### src/rtl/fnd_scan_controller.sv
// rtl/fnd_scan_controller.sv - time-multiplexed 7-segment display scan driver
module fnd_scan_controller #(
  parameter int DIGITS     = 4,
  parameter int CLK_DIV    = 100000,
  parameter int BLANK_CYC  = 0,
  parameter int ACTIVE_LOW = 1,
  parameter int HEX_EN     = 1,
  parameter int LZ_BLANK   = 1,
  localparam int IDX_W     = (DIGITS > 2) ? $clog2(DIGITS) : 1,
  localparam int PRESC_W   = $clog2(CLK_DIV)
) (
  input  logic                  i_clk,
  input  logic                  i_reset,
  input  logic                  i_En,
  input  logic                  i_load,
  input  logic [4*DIGITS-1:0]   i_value,
  input  logic [DIGITS-1:0]     i_dp,
  output logic [DIGITS-1:0]     o_digit,
  output logic [7:0]            o_font,
  output logic [IDX_W-1:0]      o_scan_idx
);

  localparam logic AL = (ACTIVE_LOW != 0);
  localparam logic [PRESC_W-1:0] PRESC_LAST = PRESC_W'(CLK_DIV - 1);
  localparam logic [IDX_W-1:0]   IDX_LAST   = IDX_W'(DIGITS - 1);

  logic [PRESC_W-1:0]  presc_q, presc_d;
  logic [IDX_W-1:0]    idx_q, idx_d;
  logic [4*DIGITS-1:0] val_q, val_d;
  logic [DIGITS-1:0]   dp_q, dp_d;
  logic [DIGITS-1:0]   digit_q, digit_d;
  logic [7:0]          font_q, font_d;
  logic [IDX_W-1:0]    scan_q, scan_d;

  logic                in_blank;
  logic [DIGITS-1:0]   lz_mask;
  logic [3:0]          nib;
  logic                dp_bit;
  logic                lz_bit;
  logic [6:0]          seg;
  logic [DIGITS-1:0]   digit_l;

  function automatic logic [6:0] font7(input logic [3:0] n);
    logic [6:0] f;
    case (n)
      4'h0: f = 7'h3F;  4'h1: f = 7'h06;  4'h2: f = 7'h5B;  4'h3: f = 7'h4F;
      4'h4: f = 7'h66;  4'h5: f = 7'h6D;  4'h6: f = 7'h7D;  4'h7: f = 7'h07;
      4'h8: f = 7'h7F;  4'h9: f = 7'h6F;  4'hA: f = 7'h77;  4'hB: f = 7'h7C;
      4'hC: f = 7'h39;  4'hD: f = 7'h5E;  4'hE: f = 7'h79;  default: f = 7'h71;
    endcase
    if (HEX_EN == 0 && n > 4'd9) f = 7'h40;
    return f;
  endfunction

  // Anti-ghost window: the first BLANK_CYC clocks of each slot drive no digit.
  if (BLANK_CYC > 0) begin : g_blank
    assign in_blank = (presc_q < PRESC_W'(BLANK_CYC));
  end else begin : g_noblank
    assign in_blank = 1'b0;
  end

  // lz_mask[k]: nibble k and every nibble above it are zero; digit 0 always shows.
  always_comb begin
    logic all_zero;
    all_zero   = 1'b1;
    lz_mask    = '0;
    for (int k = DIGITS - 1; k > 0; k--) begin
      all_zero   = all_zero && (val_q[4*k +: 4] == 4'd0);
      lz_mask[k] = all_zero && (LZ_BLANK != 0);
    end
  end

  always_comb begin
    presc_d = presc_q + PRESC_W'(1);
    idx_d   = idx_q;
    if (presc_q == PRESC_LAST) begin
      presc_d = '0;
      idx_d   = (idx_q == IDX_LAST) ? '0 : idx_q + IDX_W'(1);
    end

    val_d = i_load ? i_value : val_q;
    dp_d  = i_load ? i_dp    : dp_q;

    nib     = 4'd0;
    dp_bit  = 1'b0;
    lz_bit  = 1'b0;
    digit_l = '0;
    for (int k = 0; k < DIGITS; k++) begin
      if (idx_q == IDX_W'(k)) begin
        nib        = val_q[4*k +: 4];
        dp_bit     = dp_q[k];
        lz_bit     = lz_mask[k];
        digit_l[k] = 1'b1;
      end
    end

    seg = lz_bit ? 7'h00 : font7(nib);
    if (in_blank) digit_l = '0;

    digit_d = digit_l ^ {DIGITS{AL}};
    font_d  = {dp_bit, seg} ^ {8{AL}};
    if (!i_En) begin
      digit_d = {DIGITS{AL}};
      font_d  = {8{AL}};
    end
    scan_d = idx_q;
  end

  always_ff @(posedge i_clk) begin
    if (i_reset) begin
      presc_q <= '0;
      idx_q   <= '0;
      val_q   <= '0;
      dp_q    <= '0;
      digit_q <= {DIGITS{AL}};
      font_q  <= {8{AL}};
      scan_q  <= '0;
    end else begin
      presc_q <= presc_d;
      idx_q   <= idx_d;
      val_q   <= val_d;
      dp_q    <= dp_d;
      digit_q <= digit_d;
      font_q  <= font_d;
      scan_q  <= scan_d;
    end
  end

  assign o_digit    = digit_q;
  assign o_font     = font_q;
  assign o_scan_idx = scan_q;

endmodule

### config.mk
export PLATFORM = asap7
export DESIGN_NAME = fnd_scan_controller
export DESIGN_NICKNAME = d
export VERILOG_FILES = /design/src/rtl/fnd_scan_controller.sv
export SDC_FILE = /design/constraint.sdc
export NUM_CORES = 1
export LEC_CHECK = 0
export BUFFER_PORTS_ARGS = -buffer_cell BUFx4_ASAP7_75t_R
export CAP_MARGIN = 20
export CORE_AREA = 1 1 8.9 9.1
export CORNER = TC
export CTS_CLUSTER_SIZE = 30
export DETAILED_ROUTE_END_ITERATION = 6
export DIE_AREA = 0 0 9.9 10.1
export GPL_TIMING_DRIVEN = 0
export PLACE_DENSITY = 0.9
export REMOVE_ABC_BUFFERS = 1
export SYNTH_ARGS = -nofsm -noshare
export SYNTH_HDL_FRONTEND = slang
export SYNTH_SLANG_ARGS = --single-unit
### constraint.sdc
# times in ps, capacitances in fF
create_clock -name i_clk -period 380 [get_ports i_clk]
set_input_delay 38 -clock i_clk [delete_from_list [all_inputs] [get_ports i_clk]]
set_output_delay 38 -clock i_clk [all_outputs]
set_load 0.5 [all_outputs]
## Word level (Yosys, flattened, before mapping)

Memory sizes are Yosys's and may differ from the RTL's.
Cells that the tools add are included.

| storage, ports and cells | value |
|---|---|
| register bits after elaboration | 53 |
| ROM bits | 112 |
| input port bits | 24 |
| output and inout port bits | 14 |
| memories | 1 |

Memories:

| memory | depth | bits a word | read ports | clocked after memory_dff | wr ports | RTL line | text |
|---|---|---|---|---|---|---|---|
| (no name shown) | 16 | 7 | 1 | 0 | 0 | 45 | `case (n)` |

| operators by class | value |
|---|---|
| add/subtract/negate cells | 2 |
| eq/ne operators | 4 |
| multiplexer cells | 17 |
| bitwise logic cells | 3 |
| reduce and logical (&&, ||, !) cells | 8 |

Operators with widths:

| kind | number |
|---|---|
| $add A17 B1 Y17 const B | 1 |
| $eq A17 B17 Y1 const B | 1 |
| $mux W4 | 4 |
| $logic_not A4 Y1 | 3 |
| $mux W1 | 11 |
| $not A8 Y8 | 1 |
| $mux W7 | 1 |
| $eq A2 B2 Y1 const B | 2 |
| $not A4 Y4 | 1 |
| $reduce_or A2 Y1 | 2 |
| $add A2 B1 Y2 const B | 1 |
| $eq A2 B1 Y1 const B | 1 |
| $logic_and A1 B1 Y1 | 2 |
| $logic_not A2 Y1 | 1 |
| $mux W2 | 1 |
| $not A1 Y1 | 1 |

## Depth between registers and ports, before layout

Gate-level depths: netlist of run 1.

| logic depth | value |
|---|---|
| depth in word-level cells | 8 |
| depth in mapped cells | 8 |
| gate-level depth less buffers | 6 |

## Worst setup path before layout of run 1

OpenSTA, ideal clock, no wires.

| timing | value |
|---|---|
| path type | register to register |
| from | reg presc_q[0] |
| to | reg presc_q[16] |
| library setup time | 15.0 ps |
| arrival time | 307.7 ps |
| required time | 365.0 ps |
| slack | 57.4 ps |
| stages on the path, launching flop included | 8 |
| buffers on the path | 1 |
| cell sequence | DFFHQNx1 -> OR5x1 -> OR5x1 -> BUFx3 -> OR3x1 -> OR3x1 -> XNOR2x1 -> AND2x4 |

| between the ends | value |
|---|---|
| word-level cells in the longest chain between the ends | 2 |
| elaborated cells between the ends (all ways) | 3 |

RTL lines:

| item | RTL line | text |
|---|---|---|
| start: declaration | 27 | `logic [PRESC_W-1:0] presc_q, presc_d;` |
| start signal: assignment | 119 | `presc_q <= presc_d;` |
| branches (longest 2 deep; another with $add A17 B1 Y17) | n/a |  |

Parallel ways; which one is timed is not known.
A chain may end at the register's enable or synchronous reset.

## Worst setup path after layout of run 1

| timing | value |
|---|---|
| from | reg idx_q[1] |
| to | reg font_q[0], in the netlist o_font[0] |

| between the ends | value |
|---|---|
| word-level cells in the longest chain between the ends | 8 |
| elaborated cells between the ends (all ways) | 14 |

RTL lines:

| item | RTL line | text |
|---|---|---|
| start: declaration | 28 | `logic [IDX_W-1:0] idx_q, idx_d;` |
| start signal: assignment | 120 | `idx_q <= idx_d;` |
| $logic_not A2 Y1 | 89 | `if (idx_q == IDX_W'(k)) begin` |
| $mux W4 (4 in series) | 89 |  |
| $mem_v2 Z16 W7 | n/a |  |
| $mux W7 * | 97 | `seg = lz_bit ? 7'h00 : font7(nib);` |
| $not A8 Y8 (no source line) * | n/a |  |
| end signal: assignment | 116 | `font_q <= {8{AL}};` |
| end signal: assignment | 124 | `font_q <= font_d;` |
| end: declaration | 32 | `logic [7:0] font_q, font_d;` |

Mark *: on every way between the ends. The rest lies on a longest branch, timed or not.

==> impl_metrics.toml, run 1 <==
[routing]
route.top_layer_used = "M5"
post_drt_wl_per_cell_um = 1.38
wl_m3_um = 227
first_pass_iters = 2
per_cell_via_count_in_the_routed_design = 6.37
dr_wl_m4_um = 41
routed-via-count = 2254
final_antenna_net_count = 0
routed_wl_um = 490
drc = 0
drt_iter0_drc = 42
wl_m2_um = 203

[yosys]
synth_seq_area_share_pct = 44.8
main_combinational_cell_family_by_area_after_synthesis = "simple AND/OR/NAND/NOR gates"
synth_xor_xnor_area_share_pct = 1.90
post_synth_fa_ha_maj_area_fraction_pct = 0
synth_seq_cells = 53
syn_area_um2 = 34.5
syn-instance-count = 263
synthesis.yosys.warnings = 1
yosys.area_share.simple_pct = 28.6
syn-mean-instance-area_um2 = 0.131
synth_cell_types = 25
synth_compound_area_share_pct = 18.5

[floorplanning]
die_area_um2 = 100
floorplan.core_area_um2 = 61.3
initial_utilization_pct = 56.3
die_w_um = 9.90
io_pins = 38
fp-row-count = 29
die_h_um = 10.1

[power_and_ir_drop]
powerDensity_mw_per_mm2 = 7230
fin_total_pwr_uw = 289
p_leak_nw = 35.1
vdd.ir_drop.worst_mv = 1.89

[worst_hold_path]
timing.hold.worst_path_depth = 3
worst_min_path_class = "primary input to flip-flop"

[run]
maxCapViolCount = 0

[placement]
global_placer_s_final_weighted_congestion = 0.530
place_hpwl_um = 364
dp_slack_ps = -2.62
numPortBuffers = 37
placed_cells = 345

[critical_path]
worst_ep_arrival_time_ps = 415
worst-r2r-cell-count = 6
type_of_origin_of_the_critical_path = "flip-flop"
path_max_fanout = 15
crit_slowest_cell = "DFFHQNx1"
crit_path_required_time_ps = 430
crit_chain = "INVx1 > OA211x2 > AO21x1 > NOR2x1 > AO221x1 > OR2x2"
end_kind = "flip-flop"
criticalPathCategory = "flip-flop to flip-flop"
critical-path-max-stage-delay_ps = 109

[sta]
slew_violations = 0
timing.fmax_mhz = 2740
hold_violations = 0
grt_setup_unrepaired = "false"
setup_viol_count_final = 0
fin_crit_ps = 365
hold_slack_ps = 6.39
finClkSkew_ps = 6.67
tightest_slew_ps = 146
layout_worst_path_cycle_share_pct = 96.2
final.setup.worst_slack_ps = 14.6
totalNegativeSetupSlack_ps = 0
slew-limit-headroom_pct = 54.3

[final_layout]
leading_cell_type_in_the_layout_fill_and_taps_excluded = "DFFHQNx1"
finalNonFillerCells = 354
mostFrequentLayoutCells = "DFFHQNx1 (52), NAND2x1 (39), BUFx4 (37)"
final_nets = 321
drive_gt1_share_pct = 34.5
area_delta_synth_final_pct = 15.8
filler_cell_count = 316
antenna_cells_inserted = 0

[clock_network]
ctsRootBufferMaster = "BUFx2"
clock_path_buffers = 2
clock_sinks = 53
cts_tree = "done"
cts.clk_slew.worst_paths_ps = 45
insertion_delay_ps = 57
h_tree_depth = 2
cts.repair_timing.setup_buffer_count = 0
tritoncts.num_buffers = 5

[global_routing]
grt_first_pass_wirelength_um = 832
grt_max_degree = 41
grt_remaining_overflow = 0
via_count_of_the_first_global_routing_pass = 2032
grt_use_total_pct = 6.28

[outcome]
status = "completed"
==> critical path: cells and delay by family (launching register included) <==
kind,cells,cell delay [ps]
DFF,1,109
buffers and inverters,1,46
AOI/OAI and AO/OA,3,145
and+or+nand+nor,2,56
==> Yosys cell counts (all sizes together) <==
cell type,number,area [um2]
AOI21,5,0.583
NOR2,9,0.787
AO21,9,0.787
XOR2,1,0.160
OR5,2,0.233
AND5,1,0.117
OAI21,6,0.700
DFFHQN,53,15.5
NOR3,1,0.160
OR2,12,1.05
OA211,26,3.03
AO221,4,0.583
BUF,13,0.962
NAND2,39,3.41
OR3,13,1.14
AND3,17,1.49
OR4,1,0.102
INV,27,1.18
AND4,7,0.714
AND2,7,0.671
XNOR2,3,0.496
OA21,7,0.714
==> where the power goes <==
group          leakage [nW]  switching, mW  internal [mW]
Sequential             11.8        0.00547          0.170
Clock                 0.648         0.0471         0.0246
Combinational          22.6         0.0168         0.0247
==> path summary, 6_finish.rpt <==
kind                   start            end  slack, ps
setup / recovery    idx_q[1]      o_font[0]         15
hold / removal       i_reset  o_scan_idx[1]          6
setup reg to reg    idx_q[1]      o_font[0]         15
hold reg to reg   presc_q[4]     presc_q[4]         65
==> through the flow <==
| step | utilization (%) | area (um2) |
|---|---|---|
| finish | 65.2 | 40.0 |
| global route | 65.2 | 40.0 |
| CTS | 64.7 | 39.7 |
| detailed placement | 63.7 | 39.0 |
| global placement | 63.7 | 39.0 |
| floorplan | - | 33.6 |
==> sequential cells by signal (all words and copies together) (netlist names) <==
| register | cells |
|---|---|
| dp_q | 4 |
| o_scan_idx | 2 |
| presc_q | 17 |
| idx_q | 2 |
| val_q | 16 |
| o_font | 8 |
| o_digit | 4 |
==> cell type report <==
cell class | instances | area [um2] | area share (%)
clock buffers | 6 | 0.569 | 1.42
inverters | 27 | 1.18 | 2.95
multi-input cells | 170 | 16.9 | 42.3
flip-flops and latches | 53 | 15.5 | 38.7
well taps | 58 | 1.69 | 4.23
repair buffers | 40 | 4.14 | 10.4
==> logic make-up after synthesis <==
| kind of cell | count (synthesis) |
|---|---|
| simple gates | 109 |
| compound gates | 57 |
| flops | 53 |
| buf+inv | 40 |
| xor+xnor | 4 |
==> repair_timing <==
action,4_1_cts,5_1_grt
endpoints found under the hold margin,2,0
gates resized for setup,1,0
hold buffers,1,0
endpoints found under the setup margin,3,0
==> layer usage <==
metal | track usage, % | vias to the layer above
M7 | 0 | -
M6 | 0 | 0
M5 | 2.42 | 0
M4 | 2.51 | 15
M3 | 11.7 | 98
M2 | 14.2 | 1181
M1 | - | 960
No activity file was read; power rests on OpenSTA's default activity.
==> inputs of run 2 (changes only) <==
--- a/config.mk
+++ b/config.mk
@@ -7,13 +7,14 @@
 export LEC_CHECK = 0
 export BUFFER_PORTS_ARGS = -buffer_cell BUFx4_ASAP7_75t_R
 export CAP_MARGIN = 20
-export CORE_AREA = 1 1 8.9 9.1
+export CORE_AREA = 1 1 8.8 9
 export CORNER = TC
+export CTS_BUF_LIST = BUFx8_ASAP7_75t_R
 export CTS_CLUSTER_SIZE = 30
 export DETAILED_ROUTE_END_ITERATION = 6
-export DIE_AREA = 0 0 9.9 10.1
+export DIE_AREA = 0 0 9.8 10
 export GPL_TIMING_DRIVEN = 0
-export PLACE_DENSITY = 0.9
+export PLACE_DENSITY = 0.91
 export REMOVE_ABC_BUFFERS = 1
 export SYNTH_ARGS = -nofsm -noshare
 export SYNTH_HDL_FRONTEND = slang
==> run 2 against run 1 <==
  * Highest routed layer unchanged
  * Core utilization is 1.9 points higher
  * Hold slack worse by 0.49 ps
  * Critical path depth stayed put
  * Critical endpoint unchanged
  * Cell count is 0.28% higher
==> impl_metrics.toml, run 2 (synthesized netlist as in run 1, its figures left out) <==
[sta]
fin_crit_ps = 365
totalNegativeSetupSlack_ps = 0
slew-limit-headroom_pct = 53.0
timing.fmax_mhz = 2740
layout_worst_path_cycle_share_pct = 96.1
tightest_slew_ps = 150
slew_violations = 0
finClkSkew_ps = 2.90
setup_viol_count_final = 0
hold_violations = 0
grt_setup_unrepaired = "false"

[final_layout]
largest-register = "presc_q"
leading_cell_type_in_the_layout_fill_and_taps_excluded = "DFFHQNx1"
multi_input_area_um2 = 16.9
flip_flop_count_of_the_largest_register_after_layout = 17
drive_gt1_share_pct = 34.3
sequential_cell_area_um2 = 15.5
antenna_cells_inserted = 0
area_delta_synth_final_pct = 17.4
layout.core_utilization_pct = 67.1
filler_cell_count = 286
mostFrequentLayoutCells = "DFFHQNx1 (52), NAND2x1 (39), BUFx4 (37)"
final_nets = 320

[power_and_ir_drop]
fin_total_pwr_uw = 322
vdd.ir_drop.worst_mv = 2.54
p_leak_nw = 36.0
powerDensity_mw_per_mm2 = 7940

[global_routing]
via_count_of_the_first_global_routing_pass = 2075
grt_max_degree = 41
grt_remaining_overflow = 0
grt_first_pass_wirelength_um = 856
grt_use_total_pct = 6.48

[placement]
numPortBuffers = 37
place_hpwl_um = 365
global_placer_s_final_weighted_congestion = 0.533

[worst_hold_path]
timing.hold.worst_path_depth = 2
worst_min_path_class = "primary input to flip-flop"
start_point_of_the_worst_hold_path = "i_reset"

[critical_path]
path_max_fanout = 15
type_of_origin_of_the_critical_path = "flip-flop"
r2r_start = "idx_q[1]"
criticalPathCategory = "flip-flop to flip-flop"
timing.critical_path.from = "idx_q[1]"
crit_path_required_time_ps = 418
worst_ep_arrival_time_ps = 404
end_kind = "flip-flop"
worst-r2r-cell-count = 6

[clock_network]
clock_path_buffers = 2
cts_resized = 1
cts_tree = "done"
holdBufCountCts = 0
cts.repair_timing.setup_buffer_count = 0
tritoncts.num_buffers = 5
h_tree_depth = 2
insertion_delay_ps = 50
cts.clk_slew.worst_paths_ps = 19
ctsRootBufferMaster = "BUFx8"
clock_sinks = 53

[routing]
post_drt_wl_per_cell_um = 1.39
per_cell_via_count_in_the_routed_design = 6.24
final_antenna_net_count = 0
routed-via-count = 2216
drc = 0
drt_iter0_drc = 72
routed_wl_um = 494
first_pass_iters = 3

[floorplanning]
initial_utilization_pct = 57.1
die_area_um2 = 98.0
fp-row-count = 29
floorplan.core_area_um2 = 60.5
io_pins = 38
die_h_um = 10
die_w_um = 9.80

[outcome]
status = "completed"

[run]
maxCapViolCount = 0
-- run 2: through the flow --
step	setup WS, ps	cells	hold slack (ps)	area (um2)
after CTS	19.4	353	5.81	40.1
after detailed placement	-6.68	345	60.1	39.0
after global placement	-1.59	345	60.1	39.0
after floorplan	32.0	250	33.5	33.6
final	14.7	355	5.91	40.5
after global routing	5.88	355	5.97	40.5
-- run 2: report_power, final --
group,internal [mW],total [mW],switching (mW)
Clock,0.0482,0.103,0.0550
Sequential,0.172,0.177,0.00537
Combinational,0.0249,0.0417,0.0168
-- run 2: final cells by class --
cell class / count / share of cell area (%)
Sequential cell: 53 / 38.2
Timing Repair Buffer: 39 / 10.3
Multi-Input combinational cell: 170 / 41.7
Tap cell: 58 / 4.17
Clock inverter: 3 / 0.539
Inverter: 27 / 2.91
Clock buffer: 5 / 2.16
-- run 2: critical path: stages (launching register included) --
cell and delay (ps):
DFFHQNx1 103, INVx1 44, OA211x2 53, AO21x1 56, NOR2x1 39, AO221x1 35
OR2x2 19
-- run 2: path summary, 6_finish.rpt --
path | endpoint | slack [ps]
worst max register to register | o_font[0] | 15
worst max-delay path | o_font[0] | 15
worst min register to register | presc_q[4] | 69
worst min-delay path | o_scan_idx[1] | 6
-- run 2: per-layer routing --
| metal | GRT usage [%] | vias to the layer above | wire length [um] |
|---|---|---|---|
| M5 | 2.01 | 0 | 14 |
| M6 | 0 | 0 | 0 |
| M3 | 13.0 | 99 | 244 |
| M2 | 14.1 | 1139 | 197 |
| M4 | 2.22 | 18 | 38 |
| M1 | - | 960 | - |
| M7 | 0 | - | 0 |
